This design was run with a modified .lib file in place of the original IHP SG13G2 PDK's. Gate delays, capacitances and power were changed (see the excerpt below), so these are not the results of the original IHP SG13G2. The PDK's .lef, .gds and wire RC files are unchanged.

===== config.mk =====
export PLATFORM = ihp-sg13g2
export DESIGN_NAME = shift_add_multiplier_flat
export DESIGN_NICKNAME = d
export VERILOG_FILES = /design/src/rtl/alu_pkg.sv /design/src/rtl/shift_add_multiplier_if.sv /design/src/rtl/adder32.sv /design/src/rtl/shift_add_multiplier.sv /design/src/flat_wrapper.sv
export SDC_FILE = /design/constraint.sdc
export NUM_CORES = 1
export LEC_CHECK = 0
export BUFFER_PORTS_ARGS = -buffer_cell sg13g2_buf_2
export CAP_MARGIN = 0
export CORE_ASPECT_RATIO = 0.9
export CORE_MARGIN = 17
export CORE_UTILIZATION = 30
export CTS_CLUSTER_SIZE = 7
export DETAILED_ROUTE_END_ITERATION = 10
export LIB_FILES = /design/modified/sg13g2_stdcell_typ_1p20V_25C.lib
export PLACE_DENSITY = 0.5
export SYNTH_ARGS = -nofsm -noshare
export SYNTH_HDL_FRONTEND = slang
export SYNTH_HIERARCHICAL = 1
export SYNTH_SLANG_ARGS = --single-unit

===== constraint.sdc =====
create_clock -name clk -period 4.2 [get_ports clk]
set_clock_uncertainty 0.1 [all_clocks]
set_input_delay 0.84 -clock clk [delete_from_list [all_inputs] [get_ports clk]]
set_output_delay 0.84 -clock clk [all_outputs]
set_load 0.05 [all_outputs]

===== src/rtl/alu_pkg.sv =====
// Shared ALU datapath definitions: multiplier state encoding and sizing constants.
package alu_pkg;

    localparam int MUL_WIDTH = 32;
    localparam int MUL_CNT_W = 5;
    localparam logic [MUL_CNT_W-1:0] MUL_LAST = 5'd31;

    typedef enum logic [1:0] {
        IDLE,
        BUSY,
        DONE
    } mul_state_t;

endpackage


===== src/rtl/shift_add_multiplier_if.sv =====
// Operand/product valid-ready bundle for the shift-add multiplier.
interface shift_add_multiplier_if;
    import alu_pkg::*;

    logic                     in_valid;
    logic                     in_ready;
    logic [MUL_WIDTH-1:0]     a;
    logic [MUL_WIDTH-1:0]     b;
    logic                     out_valid;
    logic                     out_ready;
    logic [2*MUL_WIDTH-1:0]   product;

    modport master (
        output in_valid, a, b, out_ready,
        input  in_ready, out_valid, product
    );

    modport slave (
        input  in_valid, a, b, out_ready,
        output in_ready, out_valid, product
    );

endinterface


===== src/rtl/adder32.sv =====
// Fixed-width 32-bit ripple adder with carry-in and carry-out.
module adder32 (
    input  logic [31:0] a,
    input  logic [31:0] b,
    input  logic        c0,
    output logic [31:0] s,
    output logic        carry
);

    assign {carry, s} = {1'b0, a} + {1'b0, b} + {32'd0, c0};

endmodule


===== src/rtl/shift_add_multiplier.sv =====
// Unsigned 32x32->64 multiplier: one adder32 partial-product add per cycle,
// 32 BUSY cycles, result held in DONE until the consumer takes it.
module shift_add_multiplier
    import alu_pkg::*;
#(
    parameter int WIDTH = MUL_WIDTH
) (
    input  logic                   clk,
    input  logic                   rst,
    shift_add_multiplier_if.slave  bus
);

    mul_state_t             state;
    logic [WIDTH-1:0]       acc_hi;
    logic [WIDTH-1:0]       acc_lo;
    logic [WIDTH-1:0]       mcand;
    logic [MUL_CNT_W-1:0]   count;
    logic                   in_ready_q;
    logic                   out_valid_q;
    logic [2*WIDTH-1:0]     product_q;

    logic [WIDTH-1:0]       addend;
    logic [WIDTH-1:0]       sum;
    logic                   c;

    assign addend = mcand & {WIDTH{acc_lo[0]}};

    adder32 u_add (
        .a     (acc_hi),
        .b     (addend),
        .c0    (1'b0),
        .s     (sum),
        .carry (c)
    );

    assign bus.in_ready  = in_ready_q;
    assign bus.out_valid = out_valid_q;
    assign bus.product   = product_q;

    always_ff @(posedge clk or posedge rst) begin
        if (rst) begin
            state       <= IDLE;
            acc_hi      <= '0;
            acc_lo      <= '0;
            mcand       <= '0;
            count       <= '0;
            in_ready_q  <= 1'b1;
            out_valid_q <= 1'b0;
            product_q   <= '0;
        end else begin
            case (state)
                IDLE: begin
                    if (bus.in_valid) begin
                        state      <= BUSY;
                        acc_hi     <= '0;
                        acc_lo     <= bus.b;
                        mcand      <= bus.a;
                        count      <= '0;
                        in_ready_q <= 1'b0;
                    end
                end
                BUSY: begin
                    // Carry-out enters the top bit so no product bit is ever lost.
                    acc_hi <= {c, sum[WIDTH-1:1]};
                    acc_lo <= {sum[0], acc_lo[WIDTH-1:1]};
                    count  <= count + 5'd1;
                    if (count == MUL_LAST) begin
                        state       <= DONE;
                        out_valid_q <= 1'b1;
                        product_q   <= {c, sum, acc_lo[WIDTH-1:1]};
                    end
                end
                DONE: begin
                    if (bus.out_ready) begin
                        state       <= IDLE;
                        out_valid_q <= 1'b0;
                        product_q   <= '0;
                        in_ready_q  <= 1'b1;
                    end
                end
                default: begin
                    state       <= IDLE;
                    in_ready_q  <= 1'b1;
                    out_valid_q <= 1'b0;
                    product_q   <= '0;
                end
            endcase
        end
    end

endmodule


===== src/flat_wrapper.sv =====
// flat-port wrapper written by rule: the top's interface ports become plain ports
module shift_add_multiplier_flat import alu_pkg::*;
#(
    parameter int WIDTH = MUL_WIDTH
)
  (clk, rst, bus_in_valid, bus_a, bus_b, bus_out_ready, bus_in_ready, bus_out_valid, bus_product);
  shift_add_multiplier_if bus_i ();
  input  logic clk;
  input  logic rst;
  input wire logic [$bits(bus_i.in_valid)-1:0] bus_in_valid;
  input wire logic [$bits(bus_i.a)-1:0] bus_a;
  input wire logic [$bits(bus_i.b)-1:0] bus_b;
  input wire logic [$bits(bus_i.out_ready)-1:0] bus_out_ready;
  output wire logic [$bits(bus_i.in_ready)-1:0] bus_in_ready;
  output wire logic [$bits(bus_i.out_valid)-1:0] bus_out_valid;
  output wire logic [$bits(bus_i.product)-1:0] bus_product;
  assign bus_i.in_valid = bus_in_valid;
  assign bus_i.a = bus_a;
  assign bus_i.b = bus_b;
  assign bus_i.out_ready = bus_out_ready;
  assign bus_in_ready = bus_i.in_ready;
  assign bus_out_valid = bus_i.out_valid;
  assign bus_product = bus_i.product;
  shift_add_multiplier #(.WIDTH(WIDTH)) u_core (.clk(clk), .rst(rst), .bus(bus_i));
endmodule

===== ihp-sg13g2_excerpts/config.mk =====
# From ihp-sg13g2/config.mk (excerpt)
# The design's config.mk overrides what is set with ?=.
export DONT_USE_CELLS += \
sg13g2_lgcp_1 \
sg13g2_sighold \
sg13g2_slgcp_1 \
sg13g2_dfrbp_2
export IO_PLACER_V ?= Metal2
export IO_PLACER_H ?= Metal3
export MIN_ROUTING_LAYER    ?= Metal2
export MAX_ROUTING_LAYER    ?= Metal5

===== ihp-sg13g2_excerpts/tech.lef =====
# From ihp-sg13g2/lef/sg13g2_tech.lef (excerpt)
LAYER Metal2
  TYPE ROUTING ;
  DIRECTION VERTICAL ;
  PITCH 0.48 ;
  WIDTH 0.20 ;
END Metal2
LAYER Metal3
  TYPE ROUTING ;
  DIRECTION HORIZONTAL ;
  PITCH 0.42 ;
  WIDTH 0.20 ;
END Metal3
LAYER Metal4
  TYPE ROUTING ;
  DIRECTION VERTICAL ;
  PITCH 0.48 ;
  WIDTH 0.20 ;
END Metal4
LAYER Metal5
  TYPE ROUTING ;
  DIRECTION HORIZONTAL ;
  PITCH 0.42 ;
  WIDTH 0.20 ;
END Metal5
# From ihp-sg13g2/lef/sg13g2_stdcell.lef (excerpt)
SITE CoreSite
  CLASS CORE ;
  SIZE 0.48 BY 3.78 ;
END CoreSite

===== ihp-sg13g2_excerpts/setRC.tcl =====
# From ihp-sg13g2/setRC.tcl (excerpt)
# Resistance in kohm and capacitance in pF, per um of wire. Final timing uses extracted values instead.
set_layer_rc -layer Metal2 -resistance 2.53519E-03 -capacitance 1.69121E-04
set_layer_rc -layer Metal3 -resistance 1.54329E-03 -capacitance 1.82832E-04
set_layer_rc -layer Metal4 -resistance 6.31424E-04 -capacitance 1.66454E-04
set_layer_rc -layer Metal5 -resistance 6.84051E-04 -capacitance 8.57431E-05
set_wire_rc -signal -resistance 2.07259E-03 -capacitance 1.73072E-04
set_wire_rc -clock -resistance 2.48603E-03 -capacitance 1.44812E-04

===== ihp-sg13g2_excerpts/modified/cells.lib =====
/* modified .lib (not the original values) */
/* Excerpt of the modified library that the flow read. It holds, for a selection of cell families,
   the type with the most instances after synthesis of the first run. It also covers part of the
   worst setup path after layout of the first run. Delay tables are given for some arcs of that
   path, cut to the rows and columns near its slews and loads. Of an arc's conditions, only those
   that set its delay on the path are kept. Further tables are examples, with their first few index
   points only. Everything else is left out. */
/* /design/modified/sg13g2_stdcell_typ_1p20V_25C.lib (modified) */
library (sg13g2_stdcell_typ_1p20V_25C) {
  delay_model : table_lookup;
  capacitive_load_unit (1,pf);
  leakage_power_unit : "1pW";
  time_unit : "1ns";
  voltage_unit : "1V";
  nom_voltage : 1.2;
  power_lut_template (POWER_7x7ds1) {
    variable_1 : input_transition_time;
    variable_2 : total_output_net_capacitance;
  }
  lu_table_template (TIMING_DELAY_7x7ds1) {
    variable_1 : input_net_transition;
    variable_2 : total_output_net_capacitance;
  }
  power_lut_template (passive_POWER_7x1ds1) {
    variable_1 : input_transition_time;
  }
  cell (sg13g2_a21oi_1) {
    area : 9.072;
    cell_leakage_power : 114.477;
    pin (Y) {
      direction : "output";
      function : "!((A1*A2)+B1)";
    }
    pin (A1) {
      direction : "input";
      capacitance : 0.00379754;
      rise_capacitance : 0.00376226;
      fall_capacitance : 0.00383282;
    }
    pin (A2) {
      direction : "input";
      capacitance : 0.00384236;
      rise_capacitance : 0.00390073;
      fall_capacitance : 0.00378398;
    }
    pin (B1) {
      direction : "input";
      capacitance : 0.00362665;
      rise_capacitance : 0.00371549;
      fall_capacitance : 0.00353782;
    }
  }
  cell (sg13g2_a221oi_1) {
    area : 14.5152;
    pin (Y) {
      direction : "output";
      function : "!((A1*A2)+(B1*B2)+C1)";
      timing () {
        related_pin : "A1";
        timing_sense : negative_unate;
        timing_type : combinational;
        when : "(A2 * B1 * !B2 * !C1)";
        cell_rise (TIMING_DELAY_7x7ds1) {
          index_1 ("0.0966, 0.174, 0.3294");
          index_2 ("0.0234, 0.039");
          values ( \
            "0.351312, 0.494742", \
            "0.375183, 0.518917", \
            "0.41803, 0.563665" \
          );
        }
      }
    }
    pin (A1) {
      direction : "input";
      capacitance : 0.00373785;
      rise_capacitance : 0.00370597;
      fall_capacitance : 0.00376973;
    }
    pin (A2) {
      direction : "input";
      capacitance : 0.00378311;
      rise_capacitance : 0.00384396;
      fall_capacitance : 0.00372228;
    }
    pin (B1) {
      direction : "input";
      capacitance : 0.00368491;
      rise_capacitance : 0.00367442;
      fall_capacitance : 0.00369539;
    }
    pin (B2) {
      direction : "input";
      capacitance : 0.00380594;
      rise_capacitance : 0.00388741;
      fall_capacitance : 0.00372448;
    }
    pin (C1) {
      direction : "input";
      capacitance : 0.00359843;
      rise_capacitance : 0.00369605;
      fall_capacitance : 0.00350082;
    }
  }
  cell (sg13g2_and2_1) {
    area : 9.072;
    cell_leakage_power : 78.4377;
    pin (X) {
      direction : "output";
      function : "(A*B)";
      timing () {
        related_pin : "B";
        timing_sense : positive_unate;
        timing_type : combinational;
        cell_fall (TIMING_DELAY_7x7ds1) {
          index_1 ("0.0186, 0.0966");
          index_2 ("0.0234, 0.039");
          values ( \
            "0.0931924, 0.120884", \
            "0.122463, 0.150269" \
          );
        }
      }
    }
    pin (A) {
      direction : "input";
      capacitance : 0.00249171;
      rise_capacitance : 0.00249348;
      fall_capacitance : 0.00248993;
    }
    pin (B) {
      direction : "input";
      capacitance : 0.0024854;
      rise_capacitance : 0.00253771;
      fall_capacitance : 0.00243309;
    }
  }
  cell (sg13g2_buf_1) {
    area : 7.2576;
    pin (X) {
      direction : "output";
      function : "A";
      timing () {
        related_pin : "A";
        timing_sense : positive_unate;
        timing_type : combinational;
        cell_fall (TIMING_DELAY_7x7ds1) {
          index_1 ("0.0186, 0.0966");
          index_2 ("0.001, 0.0234, 0.039");
          values ( \
            "0.0447936, 0.0917073, 0.121358", \
            "0.0726591, 0.120816, 0.150522" \
          );
        }
      }
    }
    pin (A) {
      direction : "input";
      capacitance : 0.00242183;
      rise_capacitance : 0.00245322;
      fall_capacitance : 0.00239043;
    }
  }
  cell (sg13g2_buf_8) {
    area : 23.5872;
    cell_leakage_power : 464.102;
    pin (X) {
      direction : "output";
      function : "A";
    }
    pin (A) {
      direction : "input";
      capacitance : 0.00916538;
      rise_capacitance : 0.00931847;
      fall_capacitance : 0.00901231;
    }
  }
  cell (sg13g2_dfrbpq_1) {
    area : 48.9888;
    cell_leakage_power : 357.361;
    pin (Q) {
      direction : "output";
      function : "IQ";
      timing () {
        related_pin : "CLK";
        timing_sense : non_unate;
        timing_type : rising_edge;
        cell_fall (TIMING_DELAY_7x7ds1) {
          index_1 ("0.0186, 0.0966, 0.174");
          index_2 ("0.0234, 0.039");
          values ( \
            "0.2133, 0.248606", \
            "0.25179, 0.287235", \
            "0.277549, 0.312955" \
          );
        }
      }
    }
    pin (CLK) {
      direction : "input";
      capacitance : 0.00271429;
      rise_capacitance : 0.00290996;
      fall_capacitance : 0.002486;
      internal_power () {
        rise_power (passive_POWER_7x1ds1) {
          index_1 ("0.0186, 0.0966");
          values ( \
            "0.013698, 0.013219" \
          );
        }
      }
    }
    pin (D) {
      direction : "input";
      capacitance : 0.00139123;
      rise_capacitance : 0.00138134;
      fall_capacitance : 0.00140113;
    }
    pin (RESET_B) {
      direction : "input";
      capacitance : 0.00498493;
      rise_capacitance : 0.00499466;
      fall_capacitance : 0.00497681;
    }
    ff (IQ,IQN) {
      clear : "RESET_B'";
      clocked_on : "CLK";
      next_state : "D";
    }
  }
  cell (sg13g2_inv_1) {
    area : 5.4432;
    cell_leakage_power : 42.2121;
    pin (Y) {
      direction : "output";
      function : "!(A)";
      timing () {
        related_pin : "A";
        timing_sense : negative_unate;
        timing_type : combinational;
        cell_fall (TIMING_DELAY_7x7ds1) {
          index_1 ("0.0186, 0.0966, 0.174");
          index_2 ("0.001, 0.0234");
          values ( \
            "0.014714, 0.0533897", \
            "0.0293663, 0.087209", \
            "0.037301, 0.112402" \
          );
        }
      }
    }
    pin (A) {
      direction : "input";
      capacitance : 0.00352696;
      rise_capacitance : 0.00359062;
      fall_capacitance : 0.00346332;
    }
  }
  cell (sg13g2_mux2_1) {
    area : 18.144;
    cell_leakage_power : 221.705;
    pin (X) {
      direction : "output";
      function : "(!S*A0)+(S*A1)";
      timing () {
        related_pin : "A0";
        timing_sense : positive_unate;
        timing_type : combinational;
        cell_rise (TIMING_DELAY_7x7ds1) {
          index_1 ("0.0186, 0.0966");
          index_2 ("0.001, 0.0234, 0.039");
          values ( \
            "0.0513233, 0.0972002, 0.126037", \
            "0.0743939, 0.120487, 0.149386" \
          );
        }
      }
      internal_power () {
        related_pin : "S";
        rise_power (POWER_7x7ds1) {
          index_1 ("0.0186, 0.0966, 0.174");
          index_2 ("0.001, 0.0234, 0.039");
          values ( \
            "0.0158843, 0.0165504, 0.0165985", \
            "0.0157245, 0.0163568, 0.016459", \
            "0.0156699, 0.0161783, 0.0162861" \
          );
        }
      }
    }
    pin (A0) {
      direction : "input";
      capacitance : 0.00367033;
      rise_capacitance : 0.00372637;
      fall_capacitance : 0.00361427;
    }
    pin (A1) {
      direction : "input";
      capacitance : 0.00380769;
      rise_capacitance : 0.00386351;
      fall_capacitance : 0.00375186;
    }
    pin (S) {
      direction : "input";
      capacitance : 0.00666641;
      rise_capacitance : 0.0067275;
      fall_capacitance : 0.00660532;
    }
  }
  cell (sg13g2_nand2_2) {
    area : 10.8864;
    cell_leakage_power : 120.446;
    pin (Y) {
      direction : "output";
      function : "!(A*B)";
      timing () {
        related_pin : "A";
        timing_sense : negative_unate;
        timing_type : combinational;
        cell_rise (TIMING_DELAY_7x7ds1) {
          index_1 ("0.0186, 0.0966, 0.174");
          index_2 ("0.001, 0.0468");
          values ( \
            "0.0153336, 0.0650198", \
            "0.0292289, 0.097014", \
            "0.0359428, 0.122222" \
          );
        }
      }
    }
    pin (A) {
      direction : "input";
      capacitance : 0.00497654;
      rise_capacitance : 0.00505896;
      fall_capacitance : 0.00489414;
    }
    pin (B) {
      direction : "input";
      capacitance : 0.00508469;
      rise_capacitance : 0.00529756;
      fall_capacitance : 0.00487182;
    }
  }
  cell (sg13g2_nor2_1) {
    area : 7.2576;
    cell_leakage_power : 74.6312;
    pin (Y) {
      direction : "output";
      function : "!(A+B)";
    }
    pin (A) {
      direction : "input";
      capacitance : 0.00264539;
      rise_capacitance : 0.0026206;
      fall_capacitance : 0.00267019;
    }
    pin (B) {
      direction : "input";
      capacitance : 0.00253958;
      rise_capacitance : 0.00260371;
      fall_capacitance : 0.00247545;
    }
  }
  cell (sg13g2_nor4_2) {
    area : 21.7728;
    pin (Y) {
      direction : "output";
      function : "!(A+B+C+D)";
      timing () {
        related_pin : "B";
        timing_sense : negative_unate;
        timing_type : combinational;
        cell_rise (TIMING_DELAY_7x7ds1) {
          index_1 ("0.0186, 0.0966");
          index_2 ("0.001, 0.0468, 0.078");
          values ( \
            "0.0744814, 0.266846, 0.396006", \
            "0.0922404, 0.285536, 0.414954" \
          );
        }
      }
    }
    pin (A) {
      direction : "input";
      capacitance : 0.00501023;
      rise_capacitance : 0.00495234;
      fall_capacitance : 0.0050681;
    }
    pin (B) {
      direction : "input";
      capacitance : 0.00497393;
      rise_capacitance : 0.00495883;
      fall_capacitance : 0.00498902;
    }
    pin (C) {
      direction : "input";
      capacitance : 0.00493469;
      rise_capacitance : 0.00495913;
      fall_capacitance : 0.00491025;
    }
    pin (D) {
      direction : "input";
      capacitance : 0.00481455;
      rise_capacitance : 0.00497525;
      fall_capacitance : 0.00465386;
    }
  }
  cell (sg13g2_o21ai_1) {
    area : 9.072;
    cell_leakage_power : 105.111;
    pin (Y) {
      direction : "output";
      function : "!((A1+A2)*B1)";
      timing () {
        related_pin : "A1";
        timing_sense : negative_unate;
        timing_type : combinational;
        cell_fall (TIMING_DELAY_7x7ds1) {
          index_1 ("0.0966, 0.174");
          index_2 ("0.0234, 0.039");
          values ( \
            "0.153603, 0.210309", \
            "0.179479, 0.238426" \
          );
        }
      }
      internal_power () {
        related_pin : "B1";
        rise_power (POWER_7x7ds1) {
          index_1 ("0.0186, 0.0966, 0.174");
          index_2 ("0.001, 0.0234");
          values ( \
            "0.00172614, 0.00224959", \
            "0.00156982, 0.00200902", \
            "0.00172095, 0.00186158" \
          );
        }
      }
    }
    pin (A1) {
      direction : "input";
      capacitance : 0.00451788;
      rise_capacitance : 0.004642;
      fall_capacitance : 0.00439375;
    }
    pin (A2) {
      direction : "input";
      capacitance : 0.0044764;
      rise_capacitance : 0.0047269;
      fall_capacitance : 0.0042259;
    }
    pin (B1) {
      direction : "input";
      capacitance : 0.0043009;
      rise_capacitance : 0.00442149;
      fall_capacitance : 0.00418032;
    }
  }
  cell (sg13g2_or3_1) {
    area : 12.7008;
    cell_leakage_power : 95.0999;
    pin (X) {
      direction : "output";
      function : "(A+B+C)";
      timing () {
        related_pin : "A";
        timing_sense : positive_unate;
        timing_type : combinational;
        cell_fall (TIMING_DELAY_7x7ds1) {
          index_1 ("0.0186, 0.0966, 0.174");
          index_2 ("0.001, 0.0234");
          values ( \
            "0.109031, 0.170485", \
            "0.131178, 0.192759", \
            "0.146638, 0.209189" \
          );
        }
      }
    }
    pin (A) {
      direction : "input";
      capacitance : 0.00280177;
      rise_capacitance : 0.00281319;
      fall_capacitance : 0.00279035;
    }
    pin (B) {
      direction : "input";
      capacitance : 0.00272984;
      rise_capacitance : 0.00276953;
      fall_capacitance : 0.00269015;
    }
    pin (C) {
      direction : "input";
      capacitance : 0.00259533;
      rise_capacitance : 0.00269934;
      fall_capacitance : 0.00249132;
    }
  }
  cell (sg13g2_tielo) {
    area : 7.2576;
    cell_leakage_power : 39.3366;
    pin (L_LO) {
      direction : "output";
      function : "0";
    }
  }
  cell (sg13g2_xnor2_1) {
    area : 14.5152;
    cell_leakage_power : 148.023;
    pin (Y) {
      direction : "output";
      function : "!(A^B)";
      timing () {
        related_pin : "A";
        timing_sense : non_unate;
        timing_type : combinational;
        cell_rise (TIMING_DELAY_7x7ds1) {
          index_1 ("0.0186, 0.0966, 0.174");
          index_2 ("0.001, 0.0234");
          values ( \
            "0.0359014, 0.123034", \
            "0.0540789, 0.144265", \
            "0.0653712, 0.162602" \
          );
        }
      }
    }
    pin (A) {
      direction : "input";
      capacitance : 0.00646506;
      rise_capacitance : 0.00650323;
      fall_capacitance : 0.00642689;
    }
    pin (B) {
      direction : "input";
      capacitance : 0.00585156;
      rise_capacitance : 0.00587605;
      fall_capacitance : 0.00582706;
    }
  }
}

(results with the modified .lib)
---- Use of the excerpt's cells after synthesis of the first run ----
cells by type
  cell              count  area (um2)
  dfrbpq_1          169    8279.1
  o21ai_1           156    1415.2
  mux2_1            100    1814.4
  or3_1             67     851.0
  inv_1             67     364.7
  nand2_2           60     653.2
  and2_1            42     381.0
  xnor2_1           41     595.1
  nor2_1            30     217.7
  buf_8             25     589.7
  a21oi_1           21     190.5
  buf_1             11     79.8
  a221oi_1          7      101.6
  nor4_2            1      21.8
  tielo             1      7.3
  other types (21)  209    2469.2
  all cells         1007   18031.3

---- Worst setup path after layout of the first run, arc by arc ----
Loads are pin plus wire capacitance. Wire resistance can move a delay away from a plain table lookup.
start of the path
  path kind ............................... register -> register
  launch clock arrival .................... 0.3146 ns
arc by arc
  cell      arc       edges         wire delay to the input (ns)  slew at the input (ns)  fanout  load (pF)  cell delay (ns)  arrival at the output (ns)
  dfrbpq_1  CLK to Q  rise to fall  0.0000                        0.0230                  5       0.0274     0.2244           0.5390
  buf_1     A to X    fall to fall  0.0003                        0.0915                  8       0.0321     0.1351           0.6743
  and2_1    B to X    fall to fall  0.0006                        0.0895                  5       0.0241     0.1209           0.7959
  a21o_1    A2 to X   fall to fall  0.0003                        0.0647                  1       0.0084     0.1461           0.9423
  a21oi_2   A2 to Y   fall to rise  0.0000                        0.0438                  1       0.0058     0.0772           1.0195
  o21ai_1   B1 to Y   rise to fall  0.0001                        0.0530                  5       0.0250     0.1300           1.1496
  a221oi_1  A1 to Y   fall to rise  0.0003                        0.1377                  5       0.0345     0.4660           1.6159
  nor3_1    A to Y    rise to fall  0.0009                        0.4990                  1       0.0092     0.1206           1.7374
  nor4_2    B to Y    fall to rise  0.0001                        0.0854                  3       0.0166     0.1554           1.8929
  o21ai_1   A1 to Y   rise to fall  0.0002                        0.1363                  4       0.0257     0.1750           2.0681
  a221oi_1  C1 to Y   fall to rise  0.0006                        0.1469                  3       0.0138     0.2129           2.2817
  nor2_1    A to Y    rise to fall  0.0001                        0.2416                  4       0.0201     0.1161           2.3979
  and4_1    D to X    fall to fall  0.0002                        0.0854                  1       0.0037     0.0923           2.4904
  nor4_1    B to Y    fall to rise  0.0000                        0.0210                  1       0.0044     0.1068           2.5972
  inv_1     A to Y    rise to fall  0.0000                        0.0935                  2       0.0128     0.0586           2.6558
  or3_1     A to X    fall to fall  0.0001                        0.0437                  1       0.0048     0.1265           2.7824
  o21ai_1   B1 to Y   fall to rise  0.0000                        0.0329                  1       0.0031     0.0331           2.8155
end of the path
  data arrival time ....................... 2.8155 ns
  required time ........................... 4.2876 ns
  path slack .............................. 1.4721 ns

(results with the modified .lib)
==> flow_results.xml, run 1 <==
<?xml version="1.0" encoding="UTF-8"?>
<metrics>
  <group name="run_status">
    <metric name="status" unit="">finished with violations</metric>
    <metric name="failed_checks" unit="">max-fanout violations</metric>
  </group>
  <group name="power">
    <metric name="power_switching_share" unit="">0.288</metric>
    <metric name="worst_ir_drop_vdd" unit="V">0.00484</metric>
    <metric name="internal_power" unit="µW">6950</metric>
    <metric name="cellLeakagePower" unit="µW">1.75</metric>
    <metric name="p_sw" unit="µW">2810</metric>
    <metric name="power.clock.fraction" unit="">0.179</metric>
    <metric name="combPwrFrac" unit="">0.365</metric>
    <metric name="share_seq_of_total_power" unit="">0.456</metric>
    <metric name="pwr_density_cell" unit="nW/µm²">480</metric>
  </group>
  <group name="min_path">
    <metric name="timing.hold.worst.class" unit="">flop to flop</metric>
  </group>
  <group name="cts">
    <metric name="htreeDepth" unit="">5</metric>
    <metric name="cts.hold.buffers_added" unit="">0</metric>
    <metric name="cts_buffers" unit="">49</metric>
    <metric name="cts_root_buf" unit="">sg13g2_buf_8</metric>
    <metric name="max-clock-path-buffers" unit="">3</metric>
    <metric name="clock_tree_from_tritoncts" unit="">done</metric>
    <metric name="clock_sink_count" unit="">169</metric>
    <metric name="worst_skew_pair_latency" unit="ns">0.32</metric>
    <metric name="postCtsSetupRepairBufs" unit="">0</metric>
    <metric name="clk_pin_slew_worst_paths" unit="ns">0.03</metric>
    <metric name="cts-resized-gates" unit="">0</metric>
  </group>
  <group name="route">
    <metric name="drt-initial-drc-count" unit="">262</metric>
    <metric name="antenna_left" unit="">0</metric>
    <metric name="detailroute.wirelength.metal3" unit="mm">18.4</metric>
    <metric name="wirelength" unit="mm">37.1</metric>
    <metric name="firstDrtPassIters" unit="">4</metric>
    <metric name="vias" unit="">7498</metric>
    <metric name="drt-vias-per-instance" unit="">6.04</metric>
    <metric name="avgRoutedWirePerCell" unit="µm">29.9</metric>
    <metric name="post-route-drc-count" unit="">0</metric>
    <metric name="drt-metal2-wl" unit="mm">18.5</metric>
    <metric name="dr_wl_metal4" unit="µm">193</metric>
  </group>
  <group name="die">
    <metric name="core" unit="µm²">59400</metric>
    <metric name="die_ar" unit="µm²">78000</metric>
    <metric name="start_util" unit="">0.303</metric>
    <metric name="fp.dieW" unit="µm">292</metric>
    <metric name="die_h" unit="µm">267</metric>
    <metric name="nWellTaps" unit="">0</metric>
    <metric name="core.rowCount" unit="">61</metric>
    <metric name="pin_count" unit="">134</metric>
  </group>
  <group name="sta">
    <metric name="worst-slew-pin-transition" unit="ns">0.512</metric>
    <metric name="finalCritPeriodShare" unit="">0.650</metric>
    <metric name="drv_fanout" unit="">1</metric>
    <metric name="report.final.setup_viol" unit="">0</metric>
    <metric name="timing.fmax" unit="MHz">367</metric>
    <metric name="post-route-min-period" unit="ns">2.73</metric>
    <metric name="fin_ws" unit="ns">1.47</metric>
    <metric name="grt_setup_unrepaired" unit="">false</metric>
    <metric name="hold-worst-slack" unit="ns">0.175</metric>
    <metric name="slew_violations" unit="">0</metric>
    <metric name="setup-tns-final" unit="ns">0</metric>
    <metric name="worst_slew_margin_rel" unit="">0.796</metric>
    <metric name="final_count_of_hold_timing_violations" unit="">0</metric>
  </group>
  <group name="placed_design">
    <metric name="hpwl_after_dpl" unit="mm">28.9</metric>
    <metric name="io_buffers" unit="">133</metric>
    <metric name="place.gp.congestion" unit="">0.513</metric>
    <metric name="placement.cell_area" unit="µm²">18800</metric>
    <metric name="post-place-ws" unit="ns">1.51</metric>
  </group>
  <group name="logic_synthesis">
    <metric name="syn_area" unit="µm²">18000</metric>
    <metric name="ys.warnings.count" unit="">5</metric>
    <metric name="yosysTopAreaCell" unit="">sg13g2_dfrbpq_1</metric>
    <metric name="synth_seq_cells" unit="">169</metric>
    <metric name="synth_top_area_share" unit="">0.459</metric>
    <metric name="synth.most_common_cell" unit="">sg13g2_dfrbpq_1</metric>
    <metric name="synthesis.instances" unit="">1007</metric>
    <metric name="synth_seq_area_share" unit="">0.459</metric>
    <metric name="syn_area_per_cell" unit="µm²">17.9</metric>
    <metric name="synth_area_leaders" unit="">sg13g2_dfrbpq_1 46%, sg13g2_mux2_1 10%, sg13g2_o21ai_1 7.8%</metric>
    <metric name="synth_ff_type" unit="">sg13g2_dfrbpq_1</metric>
    <metric name="synth.top_cells.by_count" unit="">169 x sg13g2_dfrbpq_1, 156 x sg13g2_o21ai_1, 100 x sg13g2_mux2_1</metric>
    <metric name="synthDistinctLibCells" unit="">36</metric>
  </group>
  <group name="cells_and_area">
    <metric name="fin_area" unit="µm²">20400</metric>
    <metric name="num_antenna_cells" unit="">0</metric>
    <metric name="final_layout_size_suffix_gt1_frac" unit="">0.209</metric>
    <metric name="multi_input_comb_area" unit="µm²">8120</metric>
    <metric name="fill_cells" unit="">3901</metric>
    <metric name="areaGrowthSynthToFinish" unit="%">12.9</metric>
    <metric name="fin_nets" unit="">1303</metric>
    <metric name="ff_latch_area" unit="µm²">8280</metric>
  </group>
  <group name="global_routing">
    <metric name="grt.total_usage" unit="">0.0626</metric>
    <metric name="grt_pass1_wl" unit="mm">56.8</metric>
    <metric name="grt_start_max_net_pins" unit="">17</metric>
    <metric name="vias_in_the_first_global_route" unit="">8140</metric>
    <metric name="gr_ovfl_total" unit="">0</metric>
    <metric name="number_of_antenna_violations_at_the_first_check_in_global_routing" unit="">0</metric>
  </group>
  <group name="setup_path">
    <metric name="crit_path_start_kind" unit="">flop</metric>
    <metric name="crit_required" unit="ns">4.29</metric>
    <metric name="timing.critical_path.arrival" unit="ns">2.82</metric>
    <metric name="endpoint_kind" unit="">flop</metric>
    <metric name="crit_type" unit="">flop to flop</metric>
    <metric name="highest_net_fanout_along_the_worst_path" unit="">8</metric>
  </group>
  <group name="flow_run">
    <metric name="max_cap_viol_count" unit="">0</metric>
  </group>
</metrics>
sequential cells by signal, indices dropped and copies added (netlist names):
signal	flops
u_core/mcand	32
u_core/count	5
u_core/state	2
u_core/bus.out_valid	1
u_core/acc_lo	32
u_core/acc_hi	32
u_core/bus.in_ready	1
u_core/bus.product	64
layer usage:
layer,up-vias,part of all wire,track usage
Metal5,-,0,0
Metal4,0,0.0052,0
Metal3,42,0.50,0.115
Metal2,3425,0.50,0.137
Metal1,4031,-,-
cell families (layout without fill, tap and decap cells):
logic type,count (synthesis),after routing,share of synthesized area
xor gates and xnor gates,64,64,0.0515
DFF,169,169,0.459
muxes,100,100,0.101
buffers and inverters,132,364,0.0899
and+or+nand+nor,333,333,0.187
other,1,4,0.000402
AOI/OAI and AO/OA,208,208,0.111
power by group through the flow:
| stage | Combinational (µW) | Sequential (µW) | Clock [µW] |
|---|---|---|---|
| after detailed placement | 3580 | 4480 | 0 |
| after floorplan | 2690 | 4720 | 0 |
| after CTS | 3590 | 4470 | 1780 |
| after global routing | 3880 | 4540 | 1860 |
| after global placement | 3570 | 4490 | 0 |
| final | 3570 | 4450 | 1750 |
worst max-delay path, cell delays in order (launching register included):
cell and delay (ns):
sg13g2_dfrbpq_1 0.22, sg13g2_buf_1 0.14, sg13g2_and2_1 0.12, sg13g2_a21o_1 0.15, sg13g2_a21oi_2 0.08, sg13g2_o21ai_1 0.13, sg13g2_a221oi_1 0.47, sg13g2_nor3_1 0.12
sg13g2_nor4_2 0.16, sg13g2_o21ai_1 0.18, sg13g2_a221oi_1 0.21, sg13g2_nor2_1 0.12, sg13g2_and4_1 0.09, sg13g2_nor4_1 0.11, sg13g2_inv_1 0.06, sg13g2_or3_1 0.13
sg13g2_o21ai_1 0.03
path summary, 6_finish.rpt:
| check | start | endpoint | slack, ns | cells past startpoint |
|---|---|---|---|---|
| worst max-delay path | u_core/acc_lo[0] | u_core/bus.product[56] | 1.47 | 16 |
| worst min-delay path | u_core/bus.product[21] | u_core/bus.product[21] | 0.18 | 2 |
| worst max register to register | u_core/acc_lo[0] | u_core/bus.product[56] | 1.47 | 16 |
| worst min register to register | u_core/bus.product[21] | u_core/bus.product[21] | 0.18 | 2 |
| max in group asynchronous | rst | u_core/bus.product[38] | 2.41 | 6 |
| min in group asynchronous | rst | u_core/state[1] | 0.78 | 2 |
through the flow:
stage | instances | util | total power [µW]
floorplan | 1010 | - | 7420
global placement | 1184 | 0.316 | 8060
detailed placement | 1184 | 0.316 | 8060
CTS | 1242 | 0.343 | 9840
global route | 1242 | 0.343 | 10300
finish | 1242 | 0.343 | 9770
final cells by class:
cell class                      count  area share
Sequential cell                   169       0.407
Multi-Input combinational cell    705       0.399
Timing Repair Buffer              238      0.0967
Clock buffer                       58      0.0779
Inverter                           68      0.0183
Tie cell                            4     0.00143
placed cells by master, fill, tap and decap left out, types with 10 or more instances in the layout:
cell type	Yosys	layout
sg13g2_nand2b_1	12	12
sg13g2_dfrbpq_1	169	169
sg13g2_a21oi_1	21	21
sg13g2_nand3_1	15	15
sg13g2_nor2_1	30	30
sg13g2_xnor2_1	41	41
sg13g2_buf_2	8	142
sg13g2_nand2_1	46	46
sg13g2_or3_1	67	67
sg13g2_buf_8	25	33
sg13g2_a21o_1	16	16
sg13g2_nor3_1	10	10
sg13g2_o21ai_1	156	156
sg13g2_xor2_1	23	23
sg13g2_buf_16	7	16
sg13g2_inv_1	67	67
sg13g2_and2_1	42	42
sg13g2_nand3b_1	19	19
sg13g2_buf_1	11	105
sg13g2_mux2_1	100	100
sg13g2_nand2_2	60	60
Note: power is estimated with default switching activity, not from simulation.
==> run 2, diff against run 1 <==
==> constraint.sdc (replaced) <==
create_clock -name clk -period 2.7 [get_ports clk]
set_clock_uncertainty 0.1 [all_clocks]
set_input_delay 0.54 -clock clk [delete_from_list [all_inputs] [get_ports clk]]
set_output_delay 0.54 -clock clk [all_outputs]
set_load 0.05 [all_outputs]
(results with the modified .lib)
==> flow_results.xml, run 2 (synthesis gave the netlist of run 1 again) <==
<?xml version="1.0" encoding="UTF-8"?>
<metrics>
  <group name="global_routing">
    <metric name="gr_ovfl_total" unit="">0</metric>
    <metric name="grt_pass1_wl" unit="mm">56.4</metric>
    <metric name="number_of_antenna_violations_at_the_first_check_in_global_routing" unit="">0</metric>
    <metric name="vias_in_the_first_global_route" unit="">8087</metric>
    <metric name="grt_start_max_net_pins" unit="">17</metric>
    <metric name="grt.total_usage" unit="">0.0620</metric>
  </group>
  <group name="route">
    <metric name="drt-vias-per-instance" unit="">6.03</metric>
    <metric name="firstDrtPassIters" unit="">4</metric>
    <metric name="post-route-drc-count" unit="">0</metric>
    <metric name="antenna_left" unit="">0</metric>
    <metric name="wirelength" unit="mm">37.0</metric>
    <metric name="drt-initial-drc-count" unit="">244</metric>
    <metric name="avgRoutedWirePerCell" unit="µm">29.6</metric>
    <metric name="vias" unit="">7527</metric>
  </group>
  <group name="cells_and_area">
    <metric name="most-common-layout-cells" unit="">169 x sg13g2_dfrbpq_1, 156 x sg13g2_o21ai_1, 144 x sg13g2_buf_2</metric>
    <metric name="fin_nets" unit="">1309</metric>
    <metric name="num_antenna_cells" unit="">0</metric>
    <metric name="areaGrowthSynthToFinish" unit="%">13.4</metric>
    <metric name="largest_reg_flops" unit="">64</metric>
    <metric name="final_common_cell" unit="">sg13g2_dfrbpq_1</metric>
    <metric name="final_core_utilization" unit="">0.344</metric>
    <metric name="final_layout_size_suffix_gt1_frac" unit="">0.215</metric>
  </group>
  <group name="sta">
    <metric name="timing.fmax" unit="MHz">409</metric>
    <metric name="report.final.setup_viol" unit="">0</metric>
    <metric name="finalCritPeriodShare" unit="">0.907</metric>
    <metric name="post-route-min-period" unit="ns">2.45</metric>
    <metric name="fin_ws" unit="ns">0.252</metric>
    <metric name="drv_fanout" unit="">1</metric>
    <metric name="setup-tns-final" unit="ns">0</metric>
    <metric name="final_count_of_hold_timing_violations" unit="">0</metric>
    <metric name="slew_violations" unit="">0</metric>
    <metric name="worst_slew_margin_rel" unit="">0.832</metric>
    <metric name="grt_setup_unrepaired" unit="">false</metric>
    <metric name="worst-slew-pin-transition" unit="ns">0.421</metric>
  </group>
  <group name="placed_design">
    <metric name="post-place-ws" unit="ns">0.254</metric>
    <metric name="place.gp.congestion" unit="">0.510</metric>
    <metric name="hpwl_after_dpl" unit="mm">28.8</metric>
    <metric name="io_buffers" unit="">133</metric>
  </group>
  <group name="cts">
    <metric name="clk_pin_slew_worst_paths" unit="ns">0.02</metric>
    <metric name="worst_skew_pair_latency" unit="ns">0.32</metric>
    <metric name="clock_tree_from_tritoncts" unit="">done</metric>
    <metric name="max-clock-path-buffers" unit="">3</metric>
    <metric name="cts_root_buf" unit="">sg13g2_buf_8</metric>
    <metric name="htreeDepth" unit="">5</metric>
    <metric name="clock_sink_count" unit="">169</metric>
    <metric name="cts_buffers" unit="">49</metric>
  </group>
  <group name="die">
    <metric name="die_ar" unit="µm²">78000</metric>
    <metric name="pin_count" unit="">134</metric>
    <metric name="core" unit="µm²">59400</metric>
    <metric name="start_util" unit="">0.303</metric>
    <metric name="die_h" unit="µm">267</metric>
    <metric name="nWellTaps" unit="">0</metric>
    <metric name="fp.dieW" unit="µm">292</metric>
    <metric name="core.rowCount" unit="">61</metric>
  </group>
  <group name="setup_path">
    <metric name="startpoint_of_the_most_critical_register_to_register_path" unit="">u_core/acc_lo[0]</metric>
    <metric name="crit_type" unit="">flop to flop</metric>
    <metric name="crit_required" unit="ns">2.79</metric>
    <metric name="startpoint" unit="">u_core/acc_lo[0]</metric>
    <metric name="timing.critical_path.arrival" unit="ns">2.54</metric>
    <metric name="crit_path_start_kind" unit="">flop</metric>
    <metric name="highest_net_fanout_along_the_worst_path" unit="">7</metric>
    <metric name="endpoint_kind" unit="">flop</metric>
  </group>
  <group name="min_path">
    <metric name="timing.hold.worst.class" unit="">flop to flop</metric>
    <metric name="hold_path_startpoint" unit="">u_core/bus.product[33]</metric>
  </group>
  <group name="power">
    <metric name="combPwrFrac" unit="">0.365</metric>
    <metric name="power_switching_share" unit="">0.287</metric>
    <metric name="internal_power" unit="µW">10800</metric>
    <metric name="cellLeakagePower" unit="µW">1.75</metric>
    <metric name="share_seq_of_total_power" unit="">0.456</metric>
    <metric name="power.clock.fraction" unit="">0.179</metric>
    <metric name="p_sw" unit="µW">4370</metric>
    <metric name="pwr_density_cell" unit="nW/µm²">744</metric>
    <metric name="worst_ir_drop_vdd" unit="V">0.0196</metric>
  </group>
  <group name="run_status">
    <metric name="status" unit="">finished with violations</metric>
    <metric name="failed_checks" unit="">max-fanout violations</metric>
  </group>
  <group name="flow_run">
    <metric name="max_cap_viol_count" unit="">0</metric>
  </group>
</metrics>
-- run 2: cell types whose count changed in the layout (fill, tap and decap cells not counted) --
cell	previous run	this run
sg13g2_a21oi_1	21	19
sg13g2_a21oi_2	3	5
sg13g2_buf_1	105	106
sg13g2_buf_2	142	144
sg13g2_buf_4	0	2
sg13g2_buf_8	33	34
sg13g2_inv_1	67	66
sg13g2_inv_2	1	2
-- run 2: layout make-up --
class | count | area [µm²]
Fill cell | 3839 | 39000
Sequential cell | 169 | 8280
Multi-Input combinational cell | 705 | 8140
Timing Repair Buffer | 244 | 2050
Clock buffer | 58 | 1590
Inverter | 68 | 374
Tie cell | 4 | 29.0
-- run 2: critical path: stages, from the launching register on --
cell and delay, ns:
sg13g2_dfrbpq_1 0.23, sg13g2_buf_1 0.10, sg13g2_and2_1 0.10, sg13g2_and2_1 0.09, sg13g2_nor3_1 0.10, sg13g2_a221oi_1 0.13
sg13g2_a221oi_1 0.27, sg13g2_buf_1 0.11, sg13g2_nor2_2 0.04, sg13g2_a221oi_1 0.15, sg13g2_buf_1 0.16, sg13g2_a21o_1 0.16
sg13g2_a21oi_2 0.09, sg13g2_a21o_1 0.14, sg13g2_o21ai_1 0.05, sg13g2_xnor2_1 0.07, sg13g2_nand3b_1 0.08, sg13g2_or3_1 0.12
sg13g2_o21ai_1 0.03
-- run 2: final timing paths --
kind | end | slack (ns) | cells past startpoint
worst max-delay path | u_core/bus.product[60] | 0.25 | 18
worst min-delay path | u_core/bus.product[33] | 0.18 | 2
worst max register to register | u_core/bus.product[60] | 0.25 | 18
worst min register to register | u_core/bus.product[33] | 0.18 | 2
max in group asynchronous | u_core/bus.product[36] | 1.50 | 5
min in group asynchronous | u_core/count[1] | 0.36 | 2
-- run 2: power by group through the flow --
stage / registers (µW) / clock network, µW / logic, µW
5_1_grt: 7060 / 2880 / 6050
3_5_place_dp: 6980 / 0 / 5580
2_1_floorplan: 7330 / 0 / 4190
3_3_place_gp: 6990 / 0 / 5550
6_report: 6940 / 2720 / 5560
4_1_cts: 6960 / 2760 / 5590
-- run 2: repair_timing --
action,in CTS,in global routing
endpoints found under the setup margin,0,2
gates resized for setup,0,2
setup buffers,0,1
hold buffers,0,0
-- run 2: stage by stage --
step	hold slack (ns)	power, µW	instance area, µm²	instances
floorplan	0.167	11500	18100	1010
global placement	0.171	12500	18800	1189
detailed placement	0.172	12600	18800	1189
CTS	0.179	15300	20400	1247
global route	0.187	16000	20500	1248
finish	0.175	15200	20500	1248
-- run 2: layer usage --
layer / vias to the layer above / routed length (µm) / part of all wire / GRT usage
Metal1: 4032 / - / - / -
Metal2: 3430 / 18500 / 0.50 / 0.138
Metal3: 65 / 18200 / 0.49 / 0.112
Metal4: 0 / 298 / 0.0081 / 0
Metal5: - / 0 / 0 / 0
==> run 3, diff against run 2 <==
--- a/config.mk
+++ b/config.mk
@@ -9,11 +9,11 @@
 export CAP_MARGIN = 0
 export CORE_ASPECT_RATIO = 0.9
 export CORE_MARGIN = 17
-export CORE_UTILIZATION = 30
+export CORE_UTILIZATION = 50
 export CTS_CLUSTER_SIZE = 7
 export DETAILED_ROUTE_END_ITERATION = 10
 export LIB_FILES = /design/modified/sg13g2_stdcell_typ_1p20V_25C.lib
-export PLACE_DENSITY = 0.5
+export PLACE_DENSITY = 0.75
 export SYNTH_ARGS = -nofsm -noshare
 export SYNTH_HDL_FRONTEND = slang
 export SYNTH_HIERARCHICAL = 1
(results with the modified .lib)
==> flow_results.xml, run 3 (synthesis gave the netlist of run 1 again) <==
<?xml version="1.0" encoding="UTF-8"?>
<metrics>
  <group name="run_status">
    <metric name="status" unit="">finished with violations</metric>
    <metric name="failed_checks" unit="">max-fanout violations</metric>
  </group>
  <group name="cts">
    <metric name="cts.hold.buffers_added" unit="">0</metric>
    <metric name="clk_pin_slew_worst_paths" unit="ns">0.02</metric>
    <metric name="htreeDepth" unit="">5</metric>
    <metric name="postCtsSetupRepairBufs" unit="">0</metric>
    <metric name="worst_skew_pair_latency" unit="ns">0.32</metric>
    <metric name="cts_root_buf" unit="">sg13g2_buf_8</metric>
    <metric name="clock_tree_from_tritoncts" unit="">done</metric>
    <metric name="clock_sink_count" unit="">169</metric>
    <metric name="cts_buffers" unit="">49</metric>
    <metric name="cts-resized-gates" unit="">0</metric>
    <metric name="max-clock-path-buffers" unit="">3</metric>
  </group>
  <group name="placed_design">
    <metric name="placement.cell_area" unit="µm²">18800</metric>
    <metric name="hpwl_after_dpl" unit="mm">26.1</metric>
    <metric name="place.detailed.instances" unit="">1190</metric>
    <metric name="place.gp.congestion" unit="">0.515</metric>
    <metric name="io_buffers" unit="">133</metric>
  </group>
  <group name="sta">
    <metric name="setup-tns-final" unit="ns">0</metric>
    <metric name="worst-slew-pin-transition" unit="ns">0.492</metric>
    <metric name="grt_setup_unrepaired" unit="">false</metric>
    <metric name="timing.fmax" unit="MHz">404</metric>
    <metric name="post-route-min-period" unit="ns">2.48</metric>
    <metric name="final_count_of_hold_timing_violations" unit="">0</metric>
    <metric name="finalCritPeriodShare" unit="">0.917</metric>
    <metric name="drv_fanout" unit="">1</metric>
    <metric name="slew_violations" unit="">0</metric>
    <metric name="report.final.setup_viol" unit="">0</metric>
    <metric name="hold-worst-slack" unit="ns">0.175</metric>
    <metric name="worst_slew_margin_rel" unit="">0.804</metric>
  </group>
  <group name="cells_and_area">
    <metric name="final_common_cell" unit="">sg13g2_dfrbpq_1</metric>
    <metric name="ff_latch_area" unit="µm²">8280</metric>
    <metric name="fin_area" unit="µm²">20400</metric>
    <metric name="areaGrowthSynthToFinish" unit="%">13.4</metric>
    <metric name="most-common-layout-cells" unit="">169 x sg13g2_dfrbpq_1, 156 x sg13g2_o21ai_1, 146 x sg13g2_buf_2</metric>
    <metric name="fin_nets" unit="">1313</metric>
    <metric name="multi_input_comb_area" unit="µm²">8120</metric>
    <metric name="largest_reg_flops" unit="">64</metric>
    <metric name="post_layout_nonfiller_instances" unit="">1252</metric>
    <metric name="num_antenna_cells" unit="">0</metric>
    <metric name="final_layout_size_suffix_gt1_frac" unit="">0.212</metric>
    <metric name="fill_cells" unit="">1905</metric>
  </group>
  <group name="setup_path">
    <metric name="worst_reg_to_reg_setup_slack" unit="ns">0.22</metric>
    <metric name="cp_cell_sequence" unit="">buf_1 &gt; and2_1 &gt; and2_1 &gt; a221oi_1 &gt; a221oi_1 &gt; a221oi_1 &gt; buf_1 &gt; o21ai_1 &gt; nand3_1 &gt; o21ai_1 &gt; a21oi_1 &gt; a21oi_1 &gt; a21oi_1 &gt; xnor2_1 &gt; nand3b_1 &gt; or3_1 &gt; o21ai_1</metric>
    <metric name="timing.critical_path.slowest_stage_cell" unit="">sg13g2_a221oi_1</metric>
    <metric name="crit_required" unit="ns">2.79</metric>
    <metric name="endpoint_kind" unit="">flop</metric>
    <metric name="crit_type" unit="">flop to flop</metric>
    <metric name="path_buf_inv" unit="">2</metric>
    <metric name="cpPeakStageDelay" unit="ns">0.25</metric>
    <metric name="timing.critical_path.arrival" unit="ns">2.56</metric>
    <metric name="crit_path_start_kind" unit="">flop</metric>
    <metric name="critical_path_s_top_delay_family" unit="">compound AO/OA/AOI/OAI gates</metric>
    <metric name="highest_net_fanout_along_the_worst_path" unit="">6</metric>
  </group>
  <group name="power">
    <metric name="p_sw" unit="µW">4380</metric>
    <metric name="combPwrFrac" unit="">0.368</metric>
    <metric name="cellLeakagePower" unit="µW">0.746</metric>
    <metric name="power_switching_share" unit="">0.288</metric>
    <metric name="internal_power" unit="µW">10800</metric>
    <metric name="pwr_density_cell" unit="nW/µm²">744</metric>
    <metric name="power.clock.fraction" unit="">0.176</metric>
    <metric name="worst_ir_drop_vdd" unit="V">0.00734</metric>
    <metric name="power" unit="µW">15200</metric>
    <metric name="share_seq_of_total_power" unit="">0.455</metric>
  </group>
  <group name="route">
    <metric name="vias" unit="">7708</metric>
    <metric name="drt-initial-drc-count" unit="">359</metric>
    <metric name="wirelength" unit="mm">34.3</metric>
    <metric name="post-route-drc-count" unit="">0</metric>
    <metric name="drt-vias-per-instance" unit="">6.16</metric>
    <metric name="antenna_left" unit="">0</metric>
    <metric name="avgRoutedWirePerCell" unit="µm">27.4</metric>
    <metric name="firstDrtPassIters" unit="">4</metric>
  </group>
  <group name="global_routing">
    <metric name="grt_pass1_wl" unit="mm">53.8</metric>
    <metric name="global_route.usage.metal3" unit="">0.153</metric>
    <metric name="grt.busiest_layer" unit="">Metal2</metric>
    <metric name="grt_start_max_net_pins" unit="">17</metric>
    <metric name="use_metal4" unit="">0.000702</metric>
    <metric name="metal2_usage" unit="">0.216</metric>
    <metric name="number_of_antenna_violations_at_the_first_check_in_global_routing" unit="">0</metric>
    <metric name="vias_in_the_first_global_route" unit="">8118</metric>
    <metric name="gr_ovfl_total" unit="">0</metric>
    <metric name="grt.total_usage" unit="">0.0907</metric>
  </group>
  <group name="flow_run">
    <metric name="max_cap_viol_count" unit="">0</metric>
  </group>
  <group name="die">
    <metric name="die_ar" unit="µm²">50100</metric>
    <metric name="start_util" unit="">0.508</metric>
    <metric name="nWellTaps" unit="">0</metric>
    <metric name="die_h" unit="µm">214</metric>
    <metric name="fp.dieW" unit="µm">234</metric>
    <metric name="core" unit="µm²">35500</metric>
    <metric name="pin_count" unit="">134</metric>
    <metric name="core.rowCount" unit="">47</metric>
  </group>
  <group name="min_path">
    <metric name="timing.hold.worst.class" unit="">flop to flop</metric>
  </group>
</metrics>
[run 3: final timing paths]
kind	from	to	cells past startpoint
min reg2reg	u_core/bus.product[12]	u_core/bus.product[12]	2
min in group asynchronous	rst	u_core/bus.product[62]	2
max in group asynchronous	rst	u_core/mcand[4]	5
min	u_core/bus.product[12]	u_core/bus.product[12]	2
max	u_core/acc_lo[0]	u_core/bus.product[50]	17
max reg2reg	u_core/acc_lo[0]	u_core/bus.product[50]	17
[run 3: worst reg2reg max path, delay by kind of cell, from the launching register on]
kind	cells	stage delay (ns)
XOR/XNOR	1	0.07
AND/OR/NAND/NOR	5	0.56
buffers and inverters	2	0.24
flip-flops	1	0.21
AO/OA/AOI/OAI	9	1.18
[run 3: cell type report]
class                   instances  area share
multi-input cells             705       0.397
clock buffers                  58      0.0776
flip-flops and latches        169       0.405
inverters                      68      0.0183
tie cells                       4     0.00142
repair buffers                248       0.100
[run 3: power by group through the flow]
stage	clock network, µW	registers [µW]	logic, µW
CTS	2700	6940	5580
global placement	0	6940	5420
finish	2680	6930	5600
floorplan	0	7330	4190
global route	2820	7050	6060
detailed placement	0	6960	5550
[run 3: routing by layer]
layer / vias up / share of wire / wire [µm]
Metal4: 0 / 0.020 / 684
Metal1: 4061 / - / -
Metal5: - / 0 / 0
Metal3: 154 / 0.46 / 15900
Metal2: 3493 / 0.52 / 17700
[run 3: metrics by stage]
| step | setup WS (ns) | utilization |
|---|---|---|
| floorplan | 0.289 | - |
| global placement | 0.227 | 0.531 |
| detailed placement | 0.172 | 0.531 |
| CTS | 0.142 | 0.575 |
| global route | 0.0487 | 0.576 |
| finish | 0.225 | 0.576 |
